==> config.mk <==
export PLATFORM = asap7
export DESIGN_NAME = player_request_arbiter
export DESIGN_NICKNAME = d
export VERILOG_FILES = /design/src/rtl/player_request_arbiter.sv
export SDC_FILE = /design/constraint.sdc
export NUM_CORES = 1
export LEC_CHECK = 0
export BUFFER_PORTS_ARGS = -buffer_cell BUFx2_ASAP7_75t_R
export CAP_MARGIN = 40
export CORE_MARGIN = 1.2
export CORE_UTILIZATION = 51
export CORNER = TC
export DETAILED_ROUTE_END_ITERATION = 7
export PLACE_DENSITY = 0.77
export SLEW_MARGIN = 20
export SYNTH_ARGS = -nofsm -noshare
export SYNTH_HDL_FRONTEND = slang
export SYNTH_SLANG_ARGS = --single-unit
==> constraint.sdc <==
# times in ps, capacitances in fF
create_clock -name clk -period 245 [get_ports clk]
set_input_delay 49 -clock clk [delete_from_list [all_inputs] [get_ports clk]]
set_output_delay 49 -clock clk [all_outputs]
set_load 1 [all_outputs]
==> src/rtl/player_request_arbiter.sv <==
// ---------------------------------------------------------------------------
// player_request_arbiter
//
// Round-robin arbiter sharing the single game-logic input channel among four
// players. Single-cycle button pulses are latched as pending requests, and
// one request at a time is offered to the game engine over a valid/ack
// handshake. The search for the next grant starts just after the last
// acknowledged player, so no player can starve the others.
//
// Optional feature (compile-time macro):
//   ARB_COOLDOWN_EN - per-player lockout of COOLDOWN_CYCLES clocks after that
//                     player's grant is acknowledged; presses during the
//                     lockout (including the ack cycle itself) are dropped.
//                     Without the macro no counters exist and presses are
//                     always accepted (a press in the ack cycle survives).
//
// Parameters:
//   N_PLAYERS        number of requesters (fixed at 4, grant_id is 2 bits)
//   COOLDOWN_CYCLES  lockout length in clk cycles (ARB_COOLDOWN_EN only)
//   CD_W             cooldown counter width, 2**CD_W > COOLDOWN_CYCLES
//                    (ARB_COOLDOWN_EN only)
//
// Ports:
//   clk          in   system clock, rising edge
//   rst          in   synchronous, active-low reset
//   btn_pulse    in   [3:0] one-cycle press pulses, bit i = player i
//   grant_ack    in   engine consumed the offer (meaningful while grant_valid)
//   grant_valid  out  a request is being offered
//   grant_id     out  [1:0] player being offered, stable while grant_valid
//   pending      out  [3:0] latched, not-yet-granted requests
//   busy         out  grant_valid OR any pending bit
//
// All outputs are registered.
// ---------------------------------------------------------------------------
module player_request_arbiter #(
  parameter int unsigned N_PLAYERS = 4
`ifdef ARB_COOLDOWN_EN
  ,
  parameter int unsigned COOLDOWN_CYCLES = 1000,
  parameter int unsigned CD_W            = 10
`endif
) (
  input  logic                 clk,
  input  logic                 rst,
  input  logic [N_PLAYERS-1:0] btn_pulse,
  input  logic                 grant_ack,
  output logic                 grant_valid,
  output logic [1:0]           grant_id,
  output logic [N_PLAYERS-1:0] pending,
  output logic                 busy
);

  localparam int unsigned ID_W = 2;

  typedef enum logic [1:0] {
    S_IDLE  = 2'b00,
    S_OFFER = 2'b01
  } state_t;

  state_t                r_state;
  logic [N_PLAYERS-1:0]  r_pending;
  logic [ID_W-1:0]       r_last_id;
  logic [ID_W-1:0]       r_grant_id;
  logic                  r_grant_valid;
  logic                  r_busy;

  logic                  w_ack_fire;
  logic [N_PLAYERS-1:0]  w_clr;
  logic [N_PLAYERS-1:0]  w_accept;
  logic [N_PLAYERS-1:0]  w_pending_nxt;
  logic                  w_valid_nxt;
  logic [ID_W-1:0]       w_pick;

  // First requester found searching upward from last+1, wrapping modulo 4.
  // Scanning from the farthest offset down lets the nearest one win.
  function automatic logic [ID_W-1:0] rr_pick(input logic [N_PLAYERS-1:0] req,
                                               input logic [ID_W-1:0]      last);
    logic [ID_W-1:0] pick;
    logic [ID_W-1:0] cand;
    pick = last;
    for (int k = N_PLAYERS; k >= 1; k--) begin
      cand = last + ID_W'(k);
      if (req[cand]) pick = cand;
    end
    return pick;
  endfunction

  assign w_pick     = rr_pick(r_pending, r_last_id);
  assign w_ack_fire = (r_state == S_OFFER) && grant_ack;

  // One-hot clear of the acknowledged player's pending bit.
  always_comb begin
    w_clr = '0;
    if (w_ack_fire) w_clr[r_grant_id] = 1'b1;
  end

`ifdef ARB_COOLDOWN_EN
  logic [CD_W-1:0] r_cd [N_PLAYERS];

  // A press is accepted only while the player's lockout counter reads zero
  // and the player is not being acknowledged this very cycle.
  always_comb begin
    w_accept = '0;
    for (int i = 0; i < N_PLAYERS; i++) begin
      w_accept[i] = (r_cd[i] == '0) && !w_clr[i];
    end
  end

  // Lockout counters: load on the ack edge, then count down to zero.
  always_ff @(posedge clk) begin
    if (!rst) begin
      for (int i = 0; i < N_PLAYERS; i++) r_cd[i] <= '0;
    end else begin
      for (int i = 0; i < N_PLAYERS; i++) begin
        if (w_clr[i]) begin
          r_cd[i] <= CD_W'(COOLDOWN_CYCLES);
        end else if (r_cd[i] != '0) begin
          r_cd[i] <= r_cd[i] - CD_W'(1);
        end
      end
    end
  end
`else
  assign w_accept = '1;
`endif

  // Set wins over clear, so a press landing in the ack cycle is kept.
  assign w_pending_nxt = (r_pending & ~w_clr) | (btn_pulse & w_accept);

  // Value grant_valid takes after this edge; also feeds the registered busy.
  always_comb begin
    w_valid_nxt = 1'b0;
    case (r_state)
      S_IDLE:  w_valid_nxt = |r_pending;
      S_OFFER: w_valid_nxt = !grant_ack;
      default: w_valid_nxt = 1'b0;
    endcase
  end

  // Offer state machine with registered outputs.
  always_ff @(posedge clk) begin
    if (!rst) begin
      r_state       <= S_IDLE;
      r_pending     <= '0;
      r_last_id     <= ID_W'(N_PLAYERS - 1);
      r_grant_id    <= '0;
      r_grant_valid <= 1'b0;
      r_busy        <= 1'b0;
    end else begin
      r_pending     <= w_pending_nxt;
      r_grant_valid <= w_valid_nxt;
      r_busy        <= w_valid_nxt | (|w_pending_nxt);
      case (r_state)
        S_IDLE: begin
          if (|r_pending) begin
            r_grant_id <= w_pick;
            r_state    <= S_OFFER;
          end
        end
        S_OFFER: begin
          if (grant_ack) begin
            r_last_id <= r_grant_id;
            r_state   <= S_IDLE;
          end
        end
        default: r_state <= S_IDLE;
      endcase
    end
  end

  assign grant_valid = r_grant_valid;
  assign grant_id    = r_grant_id;
  assign pending     = r_pending;
  assign busy        = r_busy;

endmodule

# [Word-level counts from Yosys, hierarchy flattened]
# Cells that the tools add are included.
[totals] in_bits=7 ff_bits=12 out_inout_bits=8
[op_classes] eq_ne=3 mux=16 reduce_logical=9 n_lt_le_gt_ge=5 bitwise_logic=4 add_sub_neg=3
[ops] cell="less-than comparator 2 x 3 -> 1 bit, second input constant" count=4
[ops] cell="2-to-1 mux 2 bit" count=5
[ops] cell="OR reduction 4 bit" count=2
[ops] cell="binary-select mux 1 bit (select 2 bit)" count=3
[ops] cell="AND reduction 2 bit" count=3
[ops] cell="adder 2 bit, second input constant" count=2
[ops] cell="AND 4 bit" count=1
[ops] cell="2-to-1 mux 1 bit" count=4
[ops] cell="2-to-1 mux 4 bit" count=1
[ops] cell="inequality test 2 bit, second input constant" count=2
[ops] cell="NOT 4 bit" count=1
[ops] cell="OR 4 bit" count=1
[ops] cell="case mux 2 bit (2 select lines)" count=1
[ops] cell="adder 2 x 1 -> 2 bit, second input constant" count=1
[ops] cell="demux 1 bit (select 2 bit)" count=1
[ops] cell="== test 2 x 1 -> 1 bit, second input constant" count=1
[ops] cell="greater-or-equal comparator 2 x 1 -> 1 bit, second input constant" count=1
[ops] cell="logical AND 1 bit" count=2
[ops] cell="zero test 2 bit" count=1
[ops] cell="case mux 1 bit (2 select lines)" count=1
[ops] cell="zero test 1 bit" count=1
[ops] cell="OR 1 bit" count=1

# [Depth between registers and ports, before layout]
# Gate-level depths: netlist of the first run.
[logic_depth] word_depth=10 depth_mapped=4 mapped_depth_nobuf=4

# [Least setup slack after synthesis of the first run]
# Ideal clock, no wire load.
[synth_timing] path_kind="register to register" startpoint="register r_state[0]" endpoint="register r_busy (netlist: busy)" setup_slack_ps=56.7 required_time_ps=225.0 path_stages_with_launch=5 arrival_time_ps=168.3 path_cell_list="DFFHQNx1 -> INVx2 -> NAND2x1 -> AO221x1 -> OA31x2"
[synth_via] elab_chain_cells=8
[synth_lines] element="from (decl)" line_no="60" rtl="state_t r_state;"
[synth_lines] element="from (signal assigned)" line_no="143" rtl="r_state <= S_IDLE;"
[synth_lines] element="from (signal assigned)" line_no="157" rtl="r_state <= S_OFFER;"
[synth_lines] element="from (signal assigned)" line_no="163" rtl="r_state <= S_IDLE;"
[synth_lines] element="== test 2 x 1 -> 1 bit" line_no="89, 133"
[synth_lines] element="logical AND 1 bit" line_no="89" rtl="assign w_ack_fire = (r_state == S_OFFER) && grant_ack;"
[synth_lines] element="2-to-1 mux 4 bit" line_no="94" rtl="if (w_ack_fire) w_clr[r_grant_id] = 1'b1;"
[synth_lines] element="NOT 4 bit" line_no="128" rtl="assign w_pending_nxt = (r_pending & ~w_clr) | (btn_pulse & w_accept);"
[synth_lines] element="AND 4 bit" line_no="128"
[synth_lines] element="OR 4 bit" line_no="128"
[synth_lines] element="OR reduction 4 bit" line_no="152" rtl="r_busy <= w_valid_nxt | (|w_pending_nxt);"
[synth_lines] element="OR 1 bit *" line_no="152"
[synth_lines] element="to (signal assigned)" line_no="152"
[synth_lines] element="to (decl)" line_no="65" rtl="logic r_busy;"
# Mark *: on every way between the ends. The rest lies on a longest branch, timed or not.
# A chain may end at the register's enable or synchronous reset.

# [Worst setup path in the final report of the first run]
[layout_timing] startpoint="register r_grant_id[0] (netlist: grant_id[0])" endpoint="output grant_id[0]"
[layout_lines] element="from (decl)" line_no="63" rtl="logic [ID_W-1:0] r_grant_id;"
[layout_lines] element="from (signal assigned)" line_no="156" rtl="r_grant_id <= w_pick;"
[layout_lines] element="to (decl)" line_no="48" rtl="output logic [1:0] grant_id,"
# No word-level cell between the ends.

==> run summary, run 1 <==
run status = completed
Simple-Gate Fraction of Synth Area = 0.285
hold_buf cts = 0
power per cell area = 12600 mW/mm²
Power Internal = 0.0920 mW
vias per cell = 5.67
hold_ws = 31.7 ps
Die Width = 6.43 µm
Antenna Nets Post-Route = 0
Core Region = 14.9 µm²
Worst path slowest cell = DFFHQNx1
vias in the first global route = 644
critical setup path kind = register to output pin
antenna fix cells = 0
CTS tree = built
total routed wirelength = 148 µm
Starting Density = 0.556
clock skew = 2.58 ps
Die Span Y = 6.43 µm
Net Count, Synth = 76
Fmax achieved = 4.93 GHz
PostCTS Resize Cnt = 0
CP max stage delay = 79 ps
latest clock arrival within the worst-skew pair = 40 ps
row cnt = 14
Avg WL per Cell = 1.30 µm
Tightest Pin Transition = 64.4 ps
Worst setup SP type = register
dpl ws = 47.3 ps
Period minus WS final = 203 ps
Crit Path Max Fanout = 5
Yosys cell types = 19
sequential share of the synthesized area = 0.387
Seq cells post-synth = 11
Finished Layout Cells = 114
final setup fails = 0
Layout Utilization = 0.694
Yosys top cell area share = 0.387
Top Usage Layer GRT = M2
Rel. slew slack = 0.799
complex-gate fraction of the synthesized area = 0.236
fin worst setup slack = 42.3 ps
final hold violation count = 0
arrival time at the worst endpoint = 154 ps
largest net degree at the start of global routing = 12
Post-route DRC = 0
RSZ-0062 raised after global routing = false
grt M4 use = 0.0202
XOR/XNOR Fraction of Synth Area = 0
H-tree depth = 1
CTS Buffer Depth = 2
cts bufs inserted = 3
dpl hpwl = 122 µm
most common cell after layout, fill and taps aside = BUFx2
Layout area overhead = 24.8%
fin area = 10.3 µm²
CTS Sinks = 11
TritonRoute pass-1 iters = 3
max-cap viol count = 0
die area = 41.3 µm²
YS warnings = 1
Slew Viols, Final = 0
clk root buf = BUFx2
sw frac = 0.293
Max VDD drop = 3.32 mV
M3 Track Usage GR = 0.0851
TNS Setup = 0 ps
M2 usage = 0.104
Area contributors post-synth = DFFHQNx1, AO21x1, AND3x1
Nets = 94
CP Data Required Time = 196 ps
sequential share of power = 0.497
Adder-Cell Fraction of Synth Area = 0
GP Congestion = 0.489
Mapped Area = 8.28 µm²
period utilisation layout = 0.827
CTS clk-pin slew, worst paths = 20 ps
grt ovf = 0
Gate power share = 0.240
worst-path cell chain = INVx4 > BUFx2
clock power share = 0.263
port bufs = 14
via count = 646
CP endpoint kind = output pin
post-CTS setup buffers = 0
Hold WC Path Type = primary input to register
commonest cells after routing, fill and taps aside = BUFx2, DFFHQNx1, AO21x1
GR Util All Layers = 0.0490
first-pass GRT wire length = 255 µm
Starting DRT DRC Count = 8
Switch Pwr = 0.0381 mW
largest family of logic cells by synthesized area = simple AND/OR/NAND/NOR gates
synthesized instance count = 69
Tot Pwr = 0.130 mW
I/O Pins = 15
Leak Pwr = 7.82 nW
DP Cell Count = 110
area of placed instances = 10.0 µm²
area leader, netlist = DFFHQNx1
share of layout cells above drive strength 1 = 0.407
Post-Syn Area per Cell = 0.120 µm²
logic make-up (layout without fill, tap and decap cells):
group	after synthesis	after routing
and+or+nand+nor	26	26
AOI/OAI and AO/OA	18	18
buffers and inverters	14	31
DFF	11	11
area by class of cell:
cell class | count | area (µm²)
fill | 85 | 4.56
multi-input combinational | 44 | 4.32
sequential | 11 | 3.21
inverter | 13 | 0.685
tap | 28 | 0.816
clock buffer | 4 | 0.292
timing repair buffer | 14 | 1.02
sequential cells by signal, summed over array words and instances (netlist names):
signal and cells:
r_last_id 2, grant_id 2, busy 1, grant_valid 1, r_state 1, pending 4
final timing paths:
kind	from	to	slack, ps	cells after the start
setup / recovery	grant_id[0]	grant_id[0]	42	2
hold / removal	rst	r_last_id[1]	32	2
setup reg to reg	r_state[0]	busy	51	4
hold reg to reg	r_last_id[0]	r_last_id[0]	73	2
power groups by stage:
stage / registers [mW] / clock network (mW) / logic, mW
after floorplan: 0.0657 / 0 / 0.0237
after global placement: 0.0666 / 0 / 0.0311
after detailed placement: 0.0666 / 0 / 0.0312
after CTS: 0.0647 / 0.0348 / 0.0313
after global routing: 0.0652 / 0.0365 / 0.0331
final: 0.0647 / 0.0342 / 0.0312
routing by layer:
layer | wire length [µm] | vias up
M2 | 58 | 332
M7 | 0 | -
M5 | 12 | 0
M3 | 67 | 28
M4 | 9 | 15
M1 | - | 271
M6 | 0 | 0
synth_stat cells (all sizes together):
cell	instances
AND2	5
AND3	7
AND4	1
AO21	10
AO22	2
AO221	1
BUF	1
DFFHQN	11
INV	13
NAND2	6
OA21	1
OA211	3
OA31	1
OR2	1
OR3	2
OR4	4
critical path: cells and delay by family, from the launching register on:
kind	cells	cell delay [ps]
flops	1	79
buf+inv	2	34
Note: power is estimated with default switching activity, not from simulation.
==> inputs of run 2 (changes only) <==
--- a/config.mk
+++ b/config.mk
@@ -8,10 +8,10 @@
 export BUFFER_PORTS_ARGS = -buffer_cell BUFx2_ASAP7_75t_R
 export CAP_MARGIN = 40
 export CORE_MARGIN = 1.2
-export CORE_UTILIZATION = 51
+export CORE_UTILIZATION = 46
 export CORNER = TC
 export DETAILED_ROUTE_END_ITERATION = 7
-export PLACE_DENSITY = 0.77
+export PLACE_DENSITY = 0.73
 export SLEW_MARGIN = 20
 export SYNTH_ARGS = -nofsm -noshare
 export SYNTH_HDL_FRONTEND = slang
==> constraint.sdc (replaced) <==
# times in ps, capacitances in fF
create_clock -name clk -period 180 [get_ports clk]
set_input_delay 36 -clock clk [delete_from_list [all_inputs] [get_ports clk]]
set_output_delay 36 -clock clk [all_outputs]
set_load 1 [all_outputs]
==> run summary, run 2 (synthesis gave the netlist of run 1 again) <==
fin area = 12.7 µm²
Max VDD drop = 5.04 mV
Post-route DRC = 0
CTS Buffer Depth = 2
Nets = 113
GP Congestion = 0.466
final hold violation count = 0
Rel. slew slack = 0.811
critical setup path kind = register to output pin
multi-input logic area = 4.37 µm²
clock skew = 3.65 ps
Core Region = 16.8 µm²
worst-path cell chain = INVx3 > BUFx6f > BUFx6f
I/O Pins = 15
first-pass GRT wire length = 301 µm
total routed wirelength = 183 µm
vias per cell = 5.64
RSZ-0062 raised after global routing = true
clk root buf = BUFx2
M2 Routed Length = 67 µm
Gate power share = 0.313
Tightest Pin Transition = 60.5 ps
WL M3 = 87 µm
Starting Density = 0.492
dpl ws = -7.38 ps
Register Area = 3.21 µm²
vias in the first global route = 723
Fmax achieved = 5.02 GHz
die area = 44.1 µm²
CP max stage delay = 72 ps
Switch Pwr = 0.0591 mW
failing checks = setup timing
Worst path slowest cell = DFFHQNx1
Die Span Y = 6.64 µm
most common cell after layout, fill and taps aside = BUFx3
sequential share of power = 0.391
GR Util All Layers = 0.0562
Die Width = 6.64 µm
area of placed instances = 11.1 µm²
largest net degree at the start of global routing = 12
arrival time at the worst endpoint = 163 ps
CTS tree = built
Antenna Nets Post-Route = 0
max FFs per register = 4
H-tree depth = 1
period utilisation layout = 1.11
TritonRoute pass-1 iters = 2
CTS clk-pin slew, worst paths = 23 ps
Period minus WS final = 199 ps
via count = 762
grt ovf = 0
fin worst setup slack = -19.3 ps
Hold WC Path Type = primary input to register
row cnt = 15
commonest cells after routing, fill and taps aside = BUFx3, DFFHQNx1, BUFx2
sw frac = 0.267
power per cell area = 17400 mW/mm²
Crit Path Max Fanout = 4
Layout area overhead = 53.9%
run status = finished with violations
Starting DRT DRC Count = 19
Leak Pwr = 11.5 nW
dpl hpwl = 133 µm
CP Data Required Time = 144 ps
CP endpoint kind = output pin
max-cap viol count = 0
Slew Viols, Final = 0
Avg WL per Cell = 1.36 µm
hold_ws = 18.4 ps
latest clock arrival within the worst-skew pair = 41 ps
antenna fix cells = 0
final setup fails = 9
cts bufs inserted = 3
# fillers = 98
Worst setup SP type = register
share of layout cells above drive strength 1 = 0.552
Power Internal = 0.162 mW
port bufs = 14
clock power share = 0.295
CP most frequent cell = BUFx6f
CTS Sinks = 11
M4 routed WL = 20 µm
## run 2: power by group through the flow
stage	clock [mW]	combinational, mW	sequential, mW
3_5_place_dp	0	0.0543	0.0894
6_report	0.0654	0.0694	0.0866
4_1_cts	0.0653	0.0648	0.0865
2_1_floorplan	0	0.0327	0.0895
5_1_grt	0.0682	0.0731	0.0870
3_3_place_gp	0	0.0540	0.0894
## run 2: path summary, 6_finish.rpt
kind,from,endpoint,slack (ps),cells past startpoint
hold / removal,rst,r_last_id[0],18,2
hold reg to reg,r_last_id[0],r_last_id[0],75,2
setup reg to reg,r_state[0],grant_id[1],-10,4
setup / recovery,grant_id[1],grant_id[1],-19,3
## run 2: per-stage QoR
step	instances	util	power, mW	setup TNS (ps)
global placement	123	0.661	0.143	-12.9
CTS	130	0.729	0.217	-68.1
global route	135	0.757	0.228	-127
finish	135	0.757	0.221	-76.5
floorplan	69	-	0.122	-12.4
detailed placement	123	0.661	0.144	-19.4
## run 2: layer usage
metal / track usage / part of all wire / vias to the layer above
M1: - / - / 309
M6: 0 / 0 / 0
M4: 0.0196 / 0.11 / 12
M2: 0.112 / 0.37 / 398
M7: 0 / 0 / -
M5: 0.0323 / 0.044 / 0
M3: 0.111 / 0.48 / 43
## run 2: cell type report
type | instances | area share
Multi-Input combinational cell | 44 | 0.343
Sequential cell | 11 | 0.252
Timing Repair Buffer | 33 | 0.245
Tap cell | 30 | 0.0686
Inverter | 13 | 0.0584
Clock buffer | 4 | 0.0332
## run 2: timing repair
item / CTS / global route
gates resized for setup: 14 / 2
pin swaps: 1 / 3
setup buffers: 3 / 5
setup endpoints to repair: 8 / 14
hold buffers: 0 / 0
hold endpoints to repair: 0 / 0
## run 2: critical path: cells and delay by family (launching register included)
family	cells	cell delay, ps
flops	1	72
buf+inv	3	49
==> inputs of run 3 (changes only) <==
--- a/config.mk
+++ b/config.mk
@@ -7,11 +7,10 @@
 export LEC_CHECK = 0
 export BUFFER_PORTS_ARGS = -buffer_cell BUFx2_ASAP7_75t_R
 export CAP_MARGIN = 40
-export CORE_MARGIN = 1.2
-export CORE_UTILIZATION = 46
+export CORE_UTILIZATION = 51
 export CORNER = TC
 export DETAILED_ROUTE_END_ITERATION = 7
-export PLACE_DENSITY = 0.73
+export PLACE_DENSITY = 0.77
 export SLEW_MARGIN = 20
 export SYNTH_ARGS = -nofsm -noshare
 export SYNTH_HDL_FRONTEND = slang
==> constraint.sdc (replaced) <==
# times in ps, capacitances in fF
create_clock -name clk -period 210 [get_ports clk]
set_input_delay 42 -clock clk [delete_from_list [all_inputs] [get_ports clk]]
set_output_delay 42 -clock clk [all_outputs]
set_load 1 [all_outputs]
==> run summary, run 3 (synthesis gave the netlist of run 1 again) <==
H-tree depth = 1
Layout Utilization = 0.705
Tightest Pin Transition = 61.3 ps
Tot Pwr = 0.169 mW
Crit Path Max Fanout = 5
Reg2Reg Setup Slack = 22 ps
Hold WC Path Type = primary input to register
cts bufs inserted = 3
TNS Setup = 0 ps
grt M4 use = 0.0263
CTS clk-pin slew, worst paths = 23 ps
Layout area overhead = 28.5%
dpl hpwl = 128 µm
port bufs = 14
Post-route DRC = 0
DP Cell Count = 112
# fillers = 87
share of layout cells above drive strength 1 = 0.420
critical setup path kind = register to output pin
M4 routed WL = 20 µm
CTS Sinks = 11
Period minus WS final = 197 ps
total routed wirelength = 155 µm
Worst setup SP type = register
I/O Pins = 15
Rel. slew slack = 0.809
GP Congestion = 0.498
row cnt = 14
TritonRoute pass-1 iters = 2
Power Internal = 0.123 mW
Starting Density = 0.548
antenna fix cells = 0
via count = 667
CP Data Required Time = 168 ps
Slew Viols, Final = 0
Top Usage Layer GRT = M2
CP endpoint kind = output pin
vias per cell = 5.75
clk root buf = BUFx2
most common cell after layout, fill and taps aside = BUFx2
Nets = 96
post-CTS setup buffers = 0
CTS Buffer Depth = 2
arrival time at the worst endpoint = 155 ps
Leak Pwr = 8.32 nW
final setup fails = 0
grt ovf = 0
fin worst setup slack = 12.7 ps
Avg WL per Cell = 1.34 µm
sw frac = 0.271
max-cap viol count = 0
latest clock arrival within the worst-skew pair = 41 ps
Die Width = 6.03 µm
commonest cells after routing, fill and taps aside = BUFx2, DFFHQNx1, AO21x1
max FFs per register = 4
sequential share of power = 0.443
Switch Pwr = 0.0460 mW
M2 Routed Length = 56 µm
Starting DRT DRC Count = 4
final hold violation count = 0
WL M3 = 73 µm
die area = 36.3 µm²
hold_buf cts = 0
vias in the first global route = 659
RSZ-0062 raised after global routing = false
first-pass GRT wire length = 265 µm
Die Span Y = 6.03 µm
M3 Track Usage GR = 0.117
run status = completed
GR Util All Layers = 0.0584
period utilisation layout = 0.940
Gate power share = 0.226
clock skew = 3.77 ps
Finished Layout Cells = 116
M2 usage = 0.119
largest net degree at the start of global routing = 12
Fmax achieved = 5.07 GHz
PostCTS Resize Cnt = 0
Antenna Nets Post-Route = 0
Core Region = 15.1 µm²
power per cell area = 15900 mW/mm²
CTS tree = built
clock power share = 0.331
Max VDD drop = 3.62 mV
dpl ws = 19.4 ps
==> run 3: path summary, 6_finish.rpt <==
check                                  start           end  cells past startpoint
worst max register to register    pending[2]   grant_id[0]                      4
worst min register to register  r_last_id[0]  r_last_id[0]                      2
worst max-delay path             grant_id[0]   grant_id[0]                      2
worst min-delay path                     rst  r_last_id[0]                      2
==> run 3: through the flow <==
stage	hold WS, ps	instance area [µm²]
5_1_grt	23.8	10.6
2_1_floorplan	52.9	8.28
3_3_place_gp	71.0	10.2
6_report	23.6	10.6
3_5_place_dp	71.4	10.2
4_1_cts	23.9	10.6
==> run 3: area by class of cell <==
| class | instances | area (µm²) | area share |
|---|---|---|---|
| Inverter | 13 | 0.685 | 0.0644 |
| Tap cell | 28 | 0.816 | 0.0767 |
| Timing Repair Buffer | 16 | 1.20 | 0.112 |
| Sequential cell | 11 | 3.21 | 0.301 |
| Multi-Input combinational cell | 44 | 4.32 | 0.405 |
| Clock buffer | 4 | 0.423 | 0.0397 |
==> run 3: per-layer routing <==
metal  vias up  share of wire
M7           -              0
M6           0              0
M5           0          0.026
M4           6           0.13
M3          55           0.47
M2         331           0.36
M1         275              -
==> run 3: power by group through the flow <==
stage          combinational, mW  clock, mW  sequential [mW]
2_1_floorplan             0.0277          0           0.0767
3_3_place_gp              0.0380          0           0.0772
3_5_place_dp              0.0381          0           0.0774
4_1_cts                   0.0384     0.0558           0.0751
5_1_grt                   0.0404     0.0579           0.0756
6_report                  0.0383     0.0561           0.0751
==> run 3: critical path: stages (launching register included) <==
cell,delay [ps]
DFFHQNx1,78
INVx4,13
BUFx2,22
